$ cat src/rtl/sv_ptw_tlb.sv
// Page-table walker with a fully associative, ASID-tagged TLB.
// Translates one request at a time and walks LEVELS levels through a single PTE read port.
`timescale 1ns/1ps
module sv_ptw_tlb #(
   parameter int LEVELS      = 2,
   parameter int VPN_W       = 10,
   parameter int PPN_W       = 20,
   parameter int TLB_ENTRIES = 8,
   parameter int ASID_W      = 9,
   localparam int VA_W       = 12 + LEVELS*VPN_W,
   localparam int PA_W       = 12 + PPN_W
) (
   input  logic              clk,
   input  logic              rst,
   input  logic              req_valid,
   output logic              req_ready,
   input  logic [VA_W-1:0]   req_vaddr,
   input  logic [1:0]        req_type,
   input  logic              satp_mode,
   input  logic [ASID_W-1:0] satp_asid,
   input  logic [PPN_W-1:0]  satp_ppn,
   input  logic [1:0]        priv,
   input  logic              mprv,
   input  logic              sum,
   input  logic              mxr,
   input  logic [1:0]        mpp,
   output logic              resp_valid,
   output logic [PA_W-1:0]   resp_paddr,
   output logic              resp_fault,
   output logic [3:0]        resp_cause,
   output logic              mem_read,
   output logic [PA_W-1:0]   mem_addr,
   input  logic [31:0]       mem_rdata,
   input  logic              mem_resp,
   input  logic              flush,
   input  logic              flush_asid_en,
   input  logic [ASID_W-1:0] flush_asid
);

   localparam int VPNS_W = LEVELS*VPN_W;
   localparam int LVL_W  = (LEVELS > 1) ? $clog2(LEVELS) : 1;
   localparam int IDX_W  = $clog2(TLB_ENTRIES);
   localparam logic [1:0] T_FETCH = 2'b00;
   localparam logic [1:0] T_STORE = 2'b10;

   typedef enum logic [1:0] {IDLE, WALK_REQ, CHECK, RESP} state_t;

   typedef struct packed {
      logic              valid;
      logic [ASID_W-1:0] asid;
      logic              g;
      logic [LVL_W-1:0]  level;
      logic [VPNS_W-1:0] vpn;
      logic [PPN_W-1:0]  ppn;
      logic              u, x, w, r, d;
   } tlb_entry_t;

   // VPN bits that must match for an entry mapped at level lvl
   function automatic logic [VPNS_W-1:0] level_mask(input logic [LVL_W-1:0] lvl);
      logic [VPNS_W-1:0] m;
      for (int b = 0; b < VPNS_W; b++) m[b] = (b / VPN_W) >= int'(lvl);
      return m;
   endfunction

   // PPN bits below level lvl that a superpage leaf must leave zero
   function automatic logic [PPN_W-1:0] low_mask(input logic [LVL_W-1:0] lvl);
      logic [PPN_W-1:0] m;
      for (int b = 0; b < PPN_W; b++) m[b] = b < int'(lvl)*VPN_W;
      return m;
   endfunction

   function automatic logic [PPN_W-1:0] compose_ppn(input logic [PPN_W-1:0] ppn,
         input logic [VPNS_W-1:0] vpn, input logic [LVL_W-1:0] lvl);
      logic [PPN_W-1:0] v;
      logic [PPN_W-1:0] p;
      v = PPN_W'(vpn);
      for (int b = 0; b < PPN_W; b++) p[b] = (b < int'(lvl)*VPN_W) ? v[b] : ppn[b];
      return p;
   endfunction

   function automatic logic perm_ok(input logic [1:0] t, input logic [1:0] e, input logic s,
         input logic m, input logic u, input logic x, input logic w, input logic r,
         input logic d);
      logic ok;
      ok = 1'b1;
      if (e == 2'd0 && !u) ok = 1'b0;
      if (e != 2'd0 && u && (t == T_FETCH || !s)) ok = 1'b0;
      case (t)
         T_FETCH: if (!x) ok = 1'b0;
         T_STORE: if (!w || !d) ok = 1'b0;
         default: if (!(r || (m && x))) ok = 1'b0;
      endcase
      return ok;
   endfunction

   function automatic logic [3:0] cause_of(input logic [1:0] t);
      case (t)
         T_FETCH: return 4'd12;
         T_STORE: return 4'd15;
         default: return 4'd13;
      endcase
   endfunction

   state_t            state, state_n;
   tlb_entry_t        tlb [TLB_ENTRIES];
   logic [VA_W-1:0]   q_vaddr;
   logic [1:0]        q_type, q_eff;
   logic [ASID_W-1:0] q_asid;
   logic [LVL_W-1:0]  lvl;
   logic [PA_W-1:0]   tbl_base;
   logic [31:0]       pte;
   logic              walk_flushed;
   logic [IDX_W-1:0]  rr_ptr;

   // request-side lookup, evaluated against live inputs in IDLE
   logic [1:0]        eff;
   logic              bare, accept;
   logic [VPNS_W-1:0] req_vpn;

   assign eff     = (mprv && req_type != T_FETCH) ? mpp : priv;
   assign bare    = (eff == 2'd3) || !satp_mode;
   assign accept  = req_valid && req_ready;
   assign req_vpn = req_vaddr[VA_W-1:12];

   logic [TLB_ENTRIES-1:0] hit_vec;
   for (genvar e = 0; e < TLB_ENTRIES; e++) begin : g_cmp
      assign hit_vec[e] = tlb[e].valid && (tlb[e].g || tlb[e].asid == satp_asid) &&
                          (((tlb[e].vpn ^ req_vpn) & level_mask(tlb[e].level)) == '0);
   end

   logic             hit_any, hit_u, hit_x, hit_w, hit_r, hit_d, hit_ok;
   logic [LVL_W-1:0] hit_lvl;
   logic [PPN_W-1:0] hit_ppn;
   logic [PA_W-1:0]  hit_pa;

   always_comb begin
      hit_any = 1'b0;
      hit_lvl = '0;
      hit_ppn = '0;
      {hit_u, hit_x, hit_w, hit_r, hit_d} = '0;
      for (int e = 0; e < TLB_ENTRIES; e++) begin
         if (hit_vec[e] && !hit_any) begin
            hit_any = 1'b1;
            hit_lvl = tlb[e].level;
            hit_ppn = tlb[e].ppn;
            {hit_u, hit_x, hit_w, hit_r, hit_d} =
               {tlb[e].u, tlb[e].x, tlb[e].w, tlb[e].r, tlb[e].d};
         end
      end
   end

   assign hit_ok = perm_ok(req_type, eff, sum, mxr, hit_u, hit_x, hit_w, hit_r, hit_d);
   assign hit_pa = {compose_ppn(hit_ppn, req_vpn, hit_lvl), req_vaddr[11:0]};

   // walk-side decode of the registered PTE
   logic [VPNS_W-1:0] q_vpn;
   logic [VPN_W-1:0]  cur_vpn;
   logic [PPN_W-1:0]  pte_ppn;
   logic              pte_bad, pte_ptr, pte_misal, pte_ok, unused_pte;
   logic [PA_W-1:0]   walk_pa;

   assign q_vpn      = q_vaddr[VA_W-1:12];
   assign cur_vpn    = q_vpn[int'(lvl)*VPN_W +: VPN_W];
   assign pte_ppn    = pte[10 +: PPN_W];
   assign pte_bad    = !pte[0] || (!pte[1] && pte[2]);
   assign pte_ptr    = !pte[1] && !pte[3];
   assign pte_misal  = (lvl != '0) && |(pte_ppn & low_mask(lvl));
   assign pte_ok     = pte[6] && perm_ok(q_type, q_eff, sum, mxr,
                                         pte[4], pte[3], pte[2], pte[1], pte[7]);
   assign walk_pa    = {compose_ppn(pte_ppn, q_vpn, lvl), q_vaddr[11:0]};
   assign unused_pte = ^pte;

   assign req_ready  = (state == IDLE);
   assign resp_valid = (state == RESP);
   assign mem_read   = (state == WALK_REQ);
   assign mem_addr   = mem_read ? tbl_base + (PA_W'(cur_vpn) << 2) : '0;

   logic            descend, fill;
   logic [PA_W-1:0] paddr_n;
   logic            fault_n;
   logic [3:0]      cause_n;

   always_comb begin
      state_n = state;
      descend = 1'b0;
      fill    = 1'b0;
      paddr_n = resp_paddr;
      fault_n = resp_fault;
      cause_n = resp_cause;
      case (state)
         IDLE: if (req_valid) begin
            if (bare) begin
               state_n = RESP;
               paddr_n = PA_W'(req_vaddr);
               fault_n = 1'b0;
               cause_n = 4'd0;
            end else if (hit_any) begin
               state_n = RESP;
               paddr_n = hit_ok ? hit_pa : '0;
               fault_n = !hit_ok;
               cause_n = hit_ok ? 4'd0 : cause_of(req_type);
            end else begin
               state_n = WALK_REQ;
            end
         end
         WALK_REQ: if (mem_resp) state_n = CHECK;
         CHECK: begin
            state_n = RESP;
            if (!pte_bad && pte_ptr && lvl != '0) begin
               state_n = WALK_REQ;
               descend = 1'b1;
            end else if (!pte_bad && !pte_ptr && !pte_misal && pte_ok) begin
               paddr_n = walk_pa;
               fault_n = 1'b0;
               cause_n = 4'd0;
               fill    = 1'b1;
            end else begin
               paddr_n = '0;
               fault_n = 1'b1;
               cause_n = cause_of(q_type);
            end
         end
         RESP: state_n = IDLE;
         default: state_n = IDLE;
      endcase
   end

   always_ff @(posedge clk or negedge rst) begin
      if (!rst) state <= IDLE;
      else      state <= state_n;
   end

   always_ff @(posedge clk or negedge rst) begin
      if (!rst) begin
         resp_paddr   <= '0;
         resp_fault   <= 1'b0;
         resp_cause   <= 4'd0;
         q_vaddr      <= '0;
         q_type       <= 2'b00;
         q_eff        <= 2'b00;
         q_asid       <= '0;
         lvl          <= '0;
         tbl_base     <= '0;
         pte          <= '0;
         walk_flushed <= 1'b0;
      end else begin
         resp_paddr <= paddr_n;
         resp_fault <= fault_n;
         resp_cause <= cause_n;
         if (accept) begin
            q_vaddr      <= req_vaddr;
            q_type       <= req_type;
            q_eff        <= eff;
            q_asid       <= satp_asid;
            lvl          <= LVL_W'(LEVELS-1);
            tbl_base     <= {satp_ppn, 12'b0};
            walk_flushed <= 1'b0;
         end else if (flush && state != IDLE) begin
            walk_flushed <= 1'b1;
         end
         if (state == WALK_REQ && mem_resp) pte <= mem_rdata;
         if (descend) begin
            lvl      <= lvl - LVL_W'(1);
            tbl_base <= {pte_ppn, 12'b0};
         end
      end
   end

   // a walk that saw a flush still answers but never refills stale data
   logic             fill_en, any_inv;
   logic [IDX_W-1:0] victim;
   tlb_entry_t       new_ent;

   assign fill_en = fill && !flush && !walk_flushed;

   always_comb begin
      any_inv = 1'b0;
      victim  = rr_ptr;
      for (int e = 0; e < TLB_ENTRIES; e++) begin
         if (!tlb[e].valid && !any_inv) begin
            any_inv = 1'b1;
            victim  = IDX_W'(e);
         end
      end
   end

   always_comb begin
      new_ent       = '0;
      new_ent.valid = 1'b1;
      new_ent.asid  = q_asid;
      new_ent.g     = pte[5];
      new_ent.level = lvl;
      new_ent.vpn   = q_vpn;
      new_ent.ppn   = pte_ppn;
      new_ent.u     = pte[4];
      new_ent.x     = pte[3];
      new_ent.w     = pte[2];
      new_ent.r     = pte[1];
      new_ent.d     = pte[7];
   end

   always_ff @(posedge clk or negedge rst) begin
      if (!rst) begin
         for (int e = 0; e < TLB_ENTRIES; e++) tlb[e] <= '0;
         rr_ptr <= '0;
      end else begin
         for (int e = 0; e < TLB_ENTRIES; e++) begin
            if (flush) begin
               if (!flush_asid_en || (tlb[e].asid == flush_asid && !tlb[e].g))
                  tlb[e].valid <= 1'b0;
            end else if (fill_en && victim == IDX_W'(e)) begin
               tlb[e] <= new_ent;
            end
         end
         if (fill_en && !any_inv)
            rr_ptr <= (rr_ptr == IDX_W'(TLB_ENTRIES-1)) ? '0 : rr_ptr + IDX_W'(1);
      end
   end

endmodule
$ cat config.mk
export PLATFORM = ihp-sg13g2
export DESIGN_NAME = sv_ptw_tlb
export DESIGN_NICKNAME = d
export VERILOG_FILES = /design/src/rtl/sv_ptw_tlb.sv
export SDC_FILE = /design/constraint.sdc
export NUM_CORES = 1
export LEC_CHECK = 0
export BUFFER_PORTS_ARGS = -buffer_cell sg13g2_buf_1
export CAP_MARGIN = 0
export CORE_ASPECT_RATIO = 1.5
export CORE_MARGIN = 20
export CORE_UTILIZATION = 47
export DETAILED_ROUTE_END_ITERATION = 10
export GPL_TIMING_DRIVEN = 0
export PLACE_DENSITY = 0.69
export SYNTH_ARGS = -nofsm -noshare
export SYNTH_HDL_FRONTEND = slang
export SYNTH_SLANG_ARGS = --single-unit
$ cat constraint.sdc
create_clock -name clk -period 2 [get_ports clk]
set_clock_uncertainty 0.15 [all_clocks]
set_input_delay 0.2 -clock clk [delete_from_list [all_inputs] [get_ports clk]]
set_output_delay 0.2 -clock clk [all_outputs]
set_load 0.005 [all_outputs]
### After elaboration in Yosys (flattened, before gate mapping)

Cells that the tools add are included.

* bits in registers: 607
* input bits: 118
* output and inout port bits: 72

* $add $sub $neg: 3
* multiply operators: 2
* $lt $le $gt $ge: 48
* equal/unequal tests: 42
* shifts and indexed selects: 1
* mux-type cells: 198
* bitwise gates (word level): 18
* reductions and logical operators: 189

Operators with widths (number)
* $lt 5x32->1 const A: 16
* $mux 57: 8
* $mux 32: 9
* $lt 4x32->1 const A: 8
* $lt 6x32->1 const A: 6
* $and 20x20->20: 9
* $logic_not 20->1: 8
* $mux 20: 8
* $xor 20x20->20: 8
* $eq 9x9->1: 16
* $mux 1: 144
* $lt 3x32->1 const A: 4
* $logic_and 1x1->1: 70
* $lt 1x32->1 const A: 2
* $lt 2x32->1 const A: 2
* $pmux 32 s2: 1
* $logic_not 1->1: 47
* $reduce_and 2->1: 17
* $add 32x12->32: 1
* $shiftx 20x32->10: 1
* $reduce_bool 2->1: 15
* $mux 3: 9
* $logic_or 1x1->1: 24
* $mux 4: 6
* 23 further kinds: 62

### Depth between registers and ports, before layout

Gate-level depths: netlist of the first run.

* depth in word-level cells: 37
* mapped depth: 17
* depth with buffers taken out: 11

### Worst setup path before layout of the first run

No wires, ideal clock.

* kind: input -> register
* start point: input satp_asid[2]
* end point: register resp_paddr[12]
* library setup time: 127 ps
* arrival: 1944 ps
* data required time: 1723 ps
* slack: -221 ps
* cell stages on the path: 15
* cells stage by stage: buf_8 -> xor2_1 -> nor4_1 -> nand4_1 -> a221oi_1 -> buf_2 -> a21oi_1 -> a221oi_1 -> a221oi_1 -> a21o_1 -> a221oi_1 -> a21oi_2 -> buf_8 -> buf_16 -> o21ai_1

* cells in the longest elaborated chain, start to end: 37

Ends and longest elaborated chain
* start: declaration: line 20 `input logic [ASID_W-1:0] satp_asid,`
* branches (longest 37 deep; another with $eq 9x9->1)
* end signal: assignment: line 247 `resp_paddr <= paddr_n;`
* end: declaration: line 28 `output logic [PA_W-1:0] resp_paddr,`

Parallel ways; which one is timed is not known. The select of a mux whose other input is x is not followed.
A chain may end at the register's enable or synchronous reset.

### Worst setup path in the final report of the first run

* start point: input req_vaddr[25]
* end point: register resp_paddr[20]

* cells in the longest elaborated chain, start to end: 37

Ends and longest elaborated chain
* start: declaration: line 17 `input logic [VA_W-1:0] req_vaddr,`
* branches (longest 37 deep; another with $xor 20x20->20)

Parallel ways; which one is timed is not known. The select of a mux whose other input is x is not followed.

==> reports/qor.txt, run 1 <==
Setup WS post-layout -> -0.833 ns
Fraction of post-synthesis cell area in the top cell type by area -> 0.543
Final HPWL from detailed placement -> 113 mm
Worst reg2reg path depth -> 16
DR DRC count -> 0
Initial drt markers -> 2351
Number of max-fanout violations in the final report -> 1
Overall Global Routing Usage -> 0.134
Std cell rows -> 108
Least-Margin Pin Slew -> 0.438 ns
Leakage dissipation -> 3.42 uW
Ratio of cells with drive above 1 in the final layout -> 0.149
Internal Power -> 27100 uW
Maximum clock frequency -> 353 MHz
Logic depth of the worst path, buffers included -> 18
Number of global-route vias before repair -> 23507
Clock tree root driver cell -> buf_16
Post-synth cell types -> 39
Worst slack on hold paths -> 0.0668 ns
Reg clk slew, reported paths -> 0.03 ns
Final net count -> 3357
Synthesis warning total -> 1
Slowest Stage Delay on Critical Path -> 0.28 ns
Antenna violations before repair -> 1
Final-report hold violation count -> 0
Number of max-cap violations -> 0
Combinational group share of total power -> 0.175
Worst Path Arrival -> 2.87 ns
Number of buffer and inverter stages on the critical path -> 7
Max-slew violation count -> 0
Reg area -> 29000 sq um
Critical path startpoint category -> input port
CORE AREA -> 112000 sq um
Area of combinational cells with multiple inputs -> 21800 sq um
Total Negative Setup Slacks -> -259.62 ns
Area enclosed by the die boundary -> 143000 sq um
Cells traversed along the worst timing path -> buf_4 -> buf_2 -> xnor2_1 -> nand4_1 -> or3_1 -> a221oi_1 -> buf_4 -> buf_8 -> or4_1 -> buf_8 -> nor4_2 -> a221oi_1 -> nand3_1 -> buf_2 -> buf_8 -> mux2_1 -> nand2_2 -> o21ai_1
Detailed-router iteration count before antenna repair -> 6
Average wire per standard cell -> 47.1 microns
Peak supply drop -> 11700 uV
Wire length of the first global-routing pass -> 209 mm
Violations in the final reports -> max-fanout violations, negative setup slack
Main area contributors after synthesis -> dfrbpq_1, mux2_1, xor2_1
Area Growth Syn to Fin -> 27.5%
IO Count -> 190
Relative slew margins -> 0.825
Hold Path Class -> in -> reg
Die outline width -> 315 microns
Drt total wl -> 153 mm
Most common cell on crit path -> buf_8
Synthesized area per cell -> 21.5 sq um
Vias post-DR -> 24490
Area of all placed cells without fillers -> 68000 sq um
Global-route congestion overflow total -> 0
Final setup violation count -> 536
Pin count of the biggest net entering global routing -> 17
Dominant cell type by area after synthesis -> dfrbpq_1
CTS Sinks -> 591
Number of buffers inserted during clock tree synthesis -> 91
Pwr Density -> 519 nW/um^2
Count of input and output buffers -> 144
Switching power as a share of total power -> 0.231
Switching power -> 8160 uW
Number of fillers in the final layout -> 5066
Vertical die dimension -> 453 microns
ANT nets after route -> 0
Starting utilization of the core area -> 0.476
CTS H-tree depth -> 4
Relative contribution of the clock network to total power -> 0.306
Share of the yosys chip area belonging to registers -> 0.543
Post-layout power -> 35300 uW
Unrepaired setup endpoints after global routing -> yes
TritonCTS clock tree -> done
Largest driver fanout on the critical path -> 8
Placed Instances -> 2932
Avg Vias per Cell -> 7.55
Worst path top cell family by delay -> simple AND/OR/NAND/NOR gates
Depth of the worst hold-timing path -> 4
Instance area after placement -> 56700 sq um
Crit Path Class -> in -> reg
Run status -> finished, violations left
Cells after Synth -> 2486
Worst EP required -> 2.04 ns
Area of the mapped netlist -> 53300 sq um
Part of the total power dissipated in sequential elements -> 0.519
Finished Layout Cells -> 3244
Insertion delay of the later-clocked pin in the worst-skew pair -> 0.34 ns
Maximum root-to-sink buffer count -> 3
Number of register bits inferred by synthesis -> 591
Final estimated routing congestion in global placement -> 0.528
CP endpoint kind -> flop
Count of antenna diodes in the layout -> 0
CP max stage cell -> nand4_1
Min cycle time layout -> 2.83 ns
Total number of tap cells -> 0
Final critical-path share of the clock period -> 1.42
path summary, 6_finish.rpt:
| kind | slack, ns | from | end |
|---|---|---|---|
| worst max-delay path | -0.83 | req_vaddr[25] | resp_paddr[20] |
| worst min-delay path | 0.07 | req_vaddr[16] | resp_paddr[16] |
| worst max register to register | -0.82 | tlb[272] | resp_paddr[20] |
| worst min register to register | 0.13 | tlb[344] | tlb[344] |
| max in group asynchronous | 0.30 | rst | tlb[442] |
| min in group asynchronous | 0.44 | rst | tlb[51] |
what timing repair did:
action,in CTS,in global routing
gates resized for setup,328,226
hold endpoints to repair,97,0
setup endpoints to repair,560,571
setup buffers,114,44
pin swaps,69,28
hold buffers,80,0
power groups by stage:
| stage | Combinational [uW] | Clock, uW | Sequential, uW |
|---|---|---|---|
| 3_5_place_dp | 5680 | 0 | 18400 |
| 5_1_grt | 6640 | 11100 | 18400 |
| 4_1_cts | 5980 | 10700 | 18300 |
| 2_1_floorplan | 2920 | 0 | 18200 |
| 6_report | 6170 | 10800 | 18300 |
| 3_3_place_gp | 4930 | 0 | 19100 |
flip-flops by register name, indices dropped and copies added, names as in the netlist:
register and cells:
lvl 1, pte 28, q_asid 9, q_eff 2, q_type 2, q_vaddr 32, resp_cause 3, resp_paddr 32
rr_ptr 3, state 2, tbl_base 20, tlb 456, walk_flushed 1
cells by family after synthesis:
kind of cell           count (synthesis)  share of synthesized area
XOR/XNOR                             307                     0.0835
multiplexers                         527                      0.179
other                                  1                   0.000136
buffers and inverters                285                     0.0539
AND/OR/NAND/NOR                      492                     0.0835
flip-flops                           591                      0.543
AO/OA/AOI/OAI                        283                     0.0569
layer usage:
layer | vias up | GRT usage | wire length (microns)
Metal5 | - | 0.000386 | 513
Metal4 | 49 | 0.0244 | 17400
Metal1 | 10697 | - | -
Metal2 | 12210 | 0.344 | 75800
Metal3 | 1534 | 0.186 | 59100
cell type report:
class | instances | area share
Inverter | 40 | 0.00334
Timing Repair Buffer | 670 | 0.129
Clock inverter | 1 | 0.0000800
Tie cell | 2 | 0.000213
Multi-Input combinational cell | 1609 | 0.320
Sequential cell | 591 | 0.426
Clock buffer | 97 | 0.0647
Buffer | 234 | 0.0563
metrics by stage:
step	util	worst slack [ns]
3_5_place_dp	0.506	-2.20
2_1_floorplan	-	-0.165
5_1_grt	0.607	-0.913
4_1_cts	0.587	-0.664
6_report	0.607	-0.833
3_3_place_gp	0.487	-12.55
synth_stat cells, drive strengths merged:
library cell	instances
xor2	173
a221oi	43
or4	1
and3	6
mux2	527
and4	4
dfrbpq	591
nand2b	9
or2	7
inv	40
nand2	213
nand3b	16
nor2b	7
nor2	32
tielo	1
o21ai	88
dlygate4sd1	3
nand3	20
nand4	60
a22oi	75
or3	6
and2	41
dlygate4sd2	2
xnor2	134
a21oi	52
a21o	25
buf	240
nor3	23
nor4	47
cell usage in the layout, fill, tap and decap left out, types with 9 or more instances in the layout:
cell type	synthesis	layout
nand2_1	211	204
inv_1	39	38
buf_1	127	501
xor2_1	173	173
a22oi_1	75	75
o21ai_1	88	88
nor2_2	5	10
mux2_1	527	527
dfrbpq_1	591	583
dlygate4sd3_1	0	80
buf_2	59	84
nand4_1	60	60
and2_1	41	40
xnor2_1	134	134
nor4_2	6	19
nand3_1	20	20
a221oi_1	43	43
a21oi_1	50	44
a21o_1	25	25
nor3_1	20	17
nor4_1	41	28
nand3b_1	16	16
buf_4	28	56
nand2_2	2	9
nor2_1	27	22
buf_16	5	181
buf_8	21	94
worst min-delay path, stage by stage:
cell	delay, ns
buf_8	0.07
mux2_1	0.14
nand2_1	0.05
o21ai_1	0.06
Power figures use the tool's default switching activity.
==> inputs of run 2 (changes only) <==
--- a/config.mk
+++ b/config.mk
@@ -12,7 +12,7 @@
 export CORE_UTILIZATION = 47
 export DETAILED_ROUTE_END_ITERATION = 10
 export GPL_TIMING_DRIVEN = 0
-export PLACE_DENSITY = 0.69
+export PLACE_DENSITY = 0.66
 export SYNTH_ARGS = -nofsm -noshare
 export SYNTH_HDL_FRONTEND = slang
 export SYNTH_SLANG_ARGS = --single-unit
==> constraint.sdc (replaced) <==
create_clock -name clk -period 3.6 [get_ports clk]
set_clock_uncertainty 0.15 [all_clocks]
set_input_delay 0.36 -clock clk [delete_from_list [all_inputs] [get_ports clk]]
set_output_delay 0.36 -clock clk [all_outputs]
set_load 0.005 [all_outputs]
==> run 2 against run 1 <==
  * The run ends with max-fanout violations unresolved
  * Routed wire length shrank 7.4%
  * Combinational power shrank 49%
  * Via count shrank 7.1%
  * Clock-buffer cell count is the same
  * Power shrank 45%
  * First-iteration DRC count shrank 16%
  * Non-clock buffer count shrank 198
  * Register-to-register slack gained 1.0 ns
  * Clock power shrank 45%
  * Final area shrank 9.9%
  * Worst setup slack gained 0.88 ns
  * Critical path type unchanged
==> reports/qor.txt, run 2 (same netlist as run 1, synthesis figures left out) <==
Violations in the final reports -> max-fanout violations
ANT nets after route -> 0
Peak supply drop -> 6450 uV
DR DRC count -> 0
Relative contribution of the clock network to total power -> 0.309
Number of flip-flops under the largest register name -> 456
TritonCTS clock tree -> done
Number of global-route vias before repair -> 22386
Count of antenna diodes in the layout -> 0
Launch instance of the worst register-to-register path -> tlb[334]
Global-route congestion overflow total -> 0
Routed wire length on Metal3 -> 59.8 mm
Final HPWL from detailed placement -> 111 mm
Switching power -> 4320 uW
Antenna violations before repair -> 0
Count of input and output buffers -> 144
CP endpoint kind -> flop
Insertion delay of the later-clocked pin in the worst-skew pair -> 0.33 ns
Largest registers -> tlb (456), q_vaddr (32), resp_paddr (32)
Final setup violation count -> 0
Reg clk slew, reported paths -> 0.02 ns
Worst-case register-to-register setup slack -> 0.22 ns
Final-report hold violation count -> 0
Maximum root-to-sink buffer count -> 3
Worst EP required -> 3.65 ns
Relative slew margins -> 0.776
Switching power as a share of total power -> 0.225
Run status -> finished, violations left
Source of the worst hold timing path -> req_vaddr[8]
Commonest non-fill, non-tap cell in the layout -> dfrbpq_1
CP Launch Point -> satp_asid[6]
Part of the total power dissipated in sequential elements -> 0.527
Final net count -> 3159
Vertical die dimension -> 453 microns
Detailed-router iteration count before antenna repair -> 5
Pwr Density -> 314 nW/um^2
Avg Vias per Cell -> 7.47
Finished Layout Cells -> 3046
IO Count -> 190
Number of max-cap violations -> 0
Min cycle time layout -> 3.55 ns
Detail Route Metal4 WL -> 10.6 mm
Register with the highest flop count -> tlb
Final estimated routing congestion in global placement -> 0.549
Worst slack on hold paths -> 0.0701 ns
Drt total wl -> 141 mm
Pin count of the biggest net entering global routing -> 17
Maximum clock frequency -> 281 MHz
Std cell rows -> 108
Average wire per standard cell -> 46.5 microns
Number of buffers inserted during clock tree synthesis -> 91
Max-slew violation count -> 0
CTS Sinks -> 591
Metal2 WL -> 71.1 mm
Crit Path Class -> in -> reg
Combinational group share of total power -> 0.164
Starting utilization of the core area -> 0.476
Die outline width -> 315 microns
Final critical-path share of the clock period -> 0.987
Vias post-DR -> 22752
Clock tree root driver cell -> buf_16
Internal Power -> 14900 uW
Overall Global Routing Usage -> 0.127
Number of max-fanout violations in the final report -> 1
Area enclosed by the die boundary -> 143000 sq um
Initial drt markers -> 1971
Number of fillers in the final layout -> 5769
Worst Path Arrival -> 3.61 ns
Top library cells by usage in the layout, fill and taps aside -> dfrbpq_1, buf_1, mux2_1
Placed Instances -> 2933
Largest driver fanout on the critical path -> 8
Ratio of cells with drive above 1 in the final layout -> 0.0863
Critical path startpoint category -> input port
Leakage dissipation -> 3.62 uW
Area Growth Syn to Fin -> 14.8%
Hold Path Class -> in -> reg
Least-Margin Pin Slew -> 0.562 ns
CORE AREA -> 112000 sq um
CTS H-tree depth -> 4
Wire length of the first global-routing pass -> 198 mm
Total number of tap cells -> 0
run 2: cell count changes in the layout (fill, tap and decap cells not counted), moves of 6 or more:
cell and delta:
nand2_2 -7, nor4_2 -11, dlygate4sd3_1 -77, buf_1 +52, dfrbpq_1 +8, nand2_1 +7
buf_8 -73, nor4_1 +11, buf_4 -20, dfrbpq_2 -8, buf_16 -79, a21oi_1 +6
a21oi_2 -6
run 2: power groups by stage:
| stage | combinational (uW) | sequential, uW | clock (uW) |
|---|---|---|---|
| floorplan | 1620 | 10100 | 0 |
| global placement | 2740 | 10600 | 0 |
| detailed placement | 3110 | 10200 | 0 |
| CTS | 3130 | 10100 | 5920 |
| global route | 3420 | 10200 | 6140 |
| finish | 3160 | 10100 | 5940 |
run 2: layer usage:
metal	part of all wire	vias to the layer above	GRT usage
Metal1	-	10280	-
Metal2	0.50	11344	0.319
Metal3	0.42	1116	0.191
Metal4	0.075	12	0.0115
Metal5	0.00030	-	0
run 2: worst max-delay path, cell delays in order:
cell and delay (ns):
buf_8 0.05, buf_1 0.29, xor2_1 0.17, nor4_2 0.33, nand4_1 0.19, buf_4 0.14
a221oi_1 0.12, buf_1 0.13, buf_4 0.12, buf_1 0.21, inv_1 0.24, mux2_1 0.17
a221oi_1 0.24, nor2_2 0.10, nor4_2 0.16, buf_4 0.15, buf_1 0.23, a21o_1 0.18
run 2: final cells by class:
class / count / area [sq um] / area share
flip-flops and latches: 591 / 29000 / 0.473
clock inverters: 1 / 5.44 / 0.0000889
plain buffers: 245 / 2660 / 0.0434
repair buffers: 461 / 3470 / 0.0567
multi-input cells: 1609 / 21500 / 0.352
inverters: 40 / 220 / 0.00358
clock buffers: 97 / 4400 / 0.0718
tie cells: 2 / 14.5 / 0.000237
run 2: path summary, 6_finish.rpt:
path	depth (start not counted)	endpoint
max	18	resp_paddr[22]
min	3	resp_paddr[8]
max reg2reg	16	resp_paddr[31]
min reg2reg	2	tlb[401]
max in group asynchronous	7	pte[6]
min in group asynchronous	3	tlb[95]
run 2: per-stage QoR:
step | instance area [sq um] | setup slack, ns | TNS [ns] | util | power (uW)
after floorplan | 53400 | 1.22 | 0 | - | 11700
after global placement | 54400 | -10.91 | -6266.34 | 0.485 | 13300
after detailed placement | 56600 | -0.672 | -15.62 | 0.505 | 13300
after CTS | 61100 | 0.00769 | 0 | 0.545 | 19200
after global routing | 61300 | -0.0194 | -0.0633 | 0.547 | 19700
final | 61300 | 0.0459 | 0 | 0.547 | 19200
run 2: timing repair:
item | CTS | global route
resized for setup | 0 | 25
setup endpoints to repair | 25 | 32
pin swaps | 5 | 6
setup buffers | 5 | 7
hold buffers | 2 | 1
endpoints found under the hold margin | 2 | 1
==> inputs of run 3 (changes only) <==
--- a/config.mk
+++ b/config.mk
@@ -9,10 +9,9 @@
 export CAP_MARGIN = 0
 export CORE_ASPECT_RATIO = 1.5
 export CORE_MARGIN = 20
-export CORE_UTILIZATION = 47
+export CORE_UTILIZATION = 45
 export DETAILED_ROUTE_END_ITERATION = 10
 export GPL_TIMING_DRIVEN = 0
-export PLACE_DENSITY = 0.66
 export SYNTH_ARGS = -nofsm -noshare
 export SYNTH_HDL_FRONTEND = slang
 export SYNTH_SLANG_ARGS = --single-unit
==> run 3 against run 2 <==
  * The run still ends with max-fanout violations unresolved
  * Clock power about the same
  * Global-route usage is 0.35 points lower
  * Sequential share of layout area fell by 0.15 points
  * Die area is 4.0% higher
  * Maximum frequency is 1.6% higher
  * Clock-buffer cell count stayed put
  * Combinational power about the same
  * Final cell count rose by 0.30%
  * Largest cell class unchanged
==> reports/qor.txt, run 3 (same netlist as run 1, synthesis figures left out) <==
Run status -> finished, violations left
Violations in the final reports -> max-fanout violations
Dpl ws -> -0.805 ns
Pin count of the biggest net entering global routing -> 17
Vertical die dimension -> 462 microns
Pwr Density -> 313 nW/um^2
Average wire per standard cell -> 46.8 microns
Max-slew violation count -> 0
Area Growth Syn to Fin -> 15.2%
Largest driver fanout on the critical path -> 8
Final setup violation count -> 0
Antenna violations before repair -> 2
Area of all placed cells without fillers -> 61500 sq um
Ratio of cells with drive above 1 in the final layout -> 0.0887
Total number of tap cells -> 0
Insertion delay of the later-clocked pin in the worst-skew pair -> 0.33 ns
Clock tree root driver cell -> buf_16
Setup WS post-layout -> 0.100 ns
Slowest Stage Delay on Critical Path -> 0.32 ns
Area enclosed by the die boundary -> 148000 sq um
Utilization after layout -> 0.526
Wire length of the first global-routing pass -> 200 mm
IO Count -> 190
Overall Global Routing Usage -> 0.123
Initial drt markers -> 2096
Most common cell on crit path -> buf_1
Largest registers -> tlb (456), q_vaddr (32), resp_paddr (32)
Avg Vias per Cell -> 7.47
Critical path startpoint category -> input port
Number of max-fanout violations in the final report -> 1
Final critical-path share of the clock period -> 0.972
Die outline width -> 321 microns
Global-route congestion overflow total -> 0
CP max stage cell -> nand4_1
Unrepaired setup endpoints after global routing -> no
Number of max-cap violations -> 0
TritonCTS clock tree -> done
Crit Path Class -> in -> reg
Final-report hold violation count -> 0
Relative slew margins -> 0.797
Final HPWL from detailed placement -> 112 mm
Count of antenna diodes in the layout -> 0
CP endpoint kind -> flop
Drt total wl -> 143 mm
Commonest non-fill, non-tap cell in the layout -> dfrbpq_1
Worst EP required -> 3.66 ns
DR DRC count -> 0
CTS Sinks -> 591
Cells traversed along the worst timing path -> buf_8 -> buf_1 -> xor2_1 -> nor4_1 -> nand4_1 -> a221oi_1 -> buf_2 -> buf_1 -> inv_1 -> nor4_2 -> buf_2 -> buf_1 -> buf_2 -> buf_1 -> a221oi_1 -> nand4_1 -> a21o_1
Number of global-route vias before repair -> 22697
Worst Path Arrival -> 3.56 ns
Maximum clock frequency -> 286 MHz
Detailed-router iteration count before antenna repair -> 5
Std cell rows -> 110
Number of buffers inserted during clock tree synthesis -> 91
Instance area after placement -> 56600 sq um
Register with the highest flop count -> tlb
Starting utilization of the core area -> 0.457
Min cycle time layout -> 3.50 ns
Final net count -> 3168
Number of fillers in the final layout -> 6068
Post-layout power -> 19300 uW
Count of input and output buffers -> 144
Vias post-DR -> 22806
Peak supply drop -> 5960 uV
Top library cells by usage in the layout, fill and taps aside -> dfrbpq_1, buf_1, mux2_1
Hold Path Class -> in -> reg
Reg clk slew, reported paths -> 0.02 ns
Maximum root-to-sink buffer count -> 3
CTS H-tree depth -> 4
Leakage dissipation -> 3.91 uW
ANT nets after route -> 0
Number of flip-flops under the largest register name -> 456
Least-Margin Pin Slew -> 0.509 ns
Final estimated routing congestion in global placement -> 0.528
CORE AREA -> 117000 sq um
run 3: critical path, delay by kind of cell:
kind            cells  cell delay, ns
xor+xnor            1            0.17
compound gates      3            0.54
simple gates        4            0.86
buf+inv             9            1.61
run 3: metrics by stage:
step | setup TNS, ns | instances | hold WS (ns)
after detailed placement | -17.61 | 2931 | 0.125
after floorplan | 0 | 2487 | 0.111
after CTS | 0 | 3048 | 0.000909
after global placement | -6216.04 | 2631 | 0.122
after global routing | 0 | 3055 | 0.000459
final | 0 | 3055 | 0.0639
run 3: final timing paths:
kind	from	to	slack (ns)	cells after the start
setup / recovery	satp_asid[7]	resp_paddr[30]	0.10	17
max in group asynchronous	rst	q_vaddr[9]	1.47	7
min in group asynchronous	rst	tlb[318]	0.78	4
setup reg to reg	tlb[275]	resp_paddr[30]	0.21	16
hold / removal	req_vaddr[7]	resp_paddr[7]	0.06	3
hold reg to reg	tlb[344]	tlb[344]	0.13	2
run 3: what timing repair did:
| action | 4_1_cts | 5_1_grt |
|---|---|---|
| pin swaps | 8 | 7 |
| resized for setup | 4 | 26 |
| setup buffers | 7 | 7 |
| hold buffers | 12 | 0 |
| endpoints found under the hold margin | 12 | 0 |
| gates cloned | 0 | 0 |
| endpoints found under the setup margin | 27 | 38 |
run 3: routing by layer:
| metal | wire length (microns) | share of wire | vias to the layer above | GRT usage |
|---|---|---|---|---|
| Metal1 | - | - | 10297 | - |
| Metal2 | 73400 | 0.51 | 11433 | 0.315 |
| Metal5 | 109 | 0.00076 | - | 0 |
| Metal3 | 60000 | 0.42 | 1066 | 0.183 |
| Metal4 | 9510 | 0.067 | 10 | 0.00940 |
run 3: area by class of cell:
| type | instances | area [sq um] | share of cell area |
|---|---|---|---|
| clock inverter | 1 | 5.44 | 0.0000886 |
| buffer | 245 | 2660 | 0.0433 |
| multi-input combinational | 1609 | 21600 | 0.351 |
| timing repair buffer | 470 | 3650 | 0.0594 |
| clock buffer | 97 | 4400 | 0.0716 |
| inverter | 40 | 220 | 0.00357 |
| tie | 2 | 14.5 | 0.000236 |
| sequential | 591 | 29000 | 0.471 |
run 3: power by group:
| group | switching (uW) | internal (uW) |
|---|---|---|
| Sequential | 251 | 9900 |
| Combinational | 2050 | 1110 |
| Clock | 2030 | 3910 |
| Total | 4340 | 14900 |
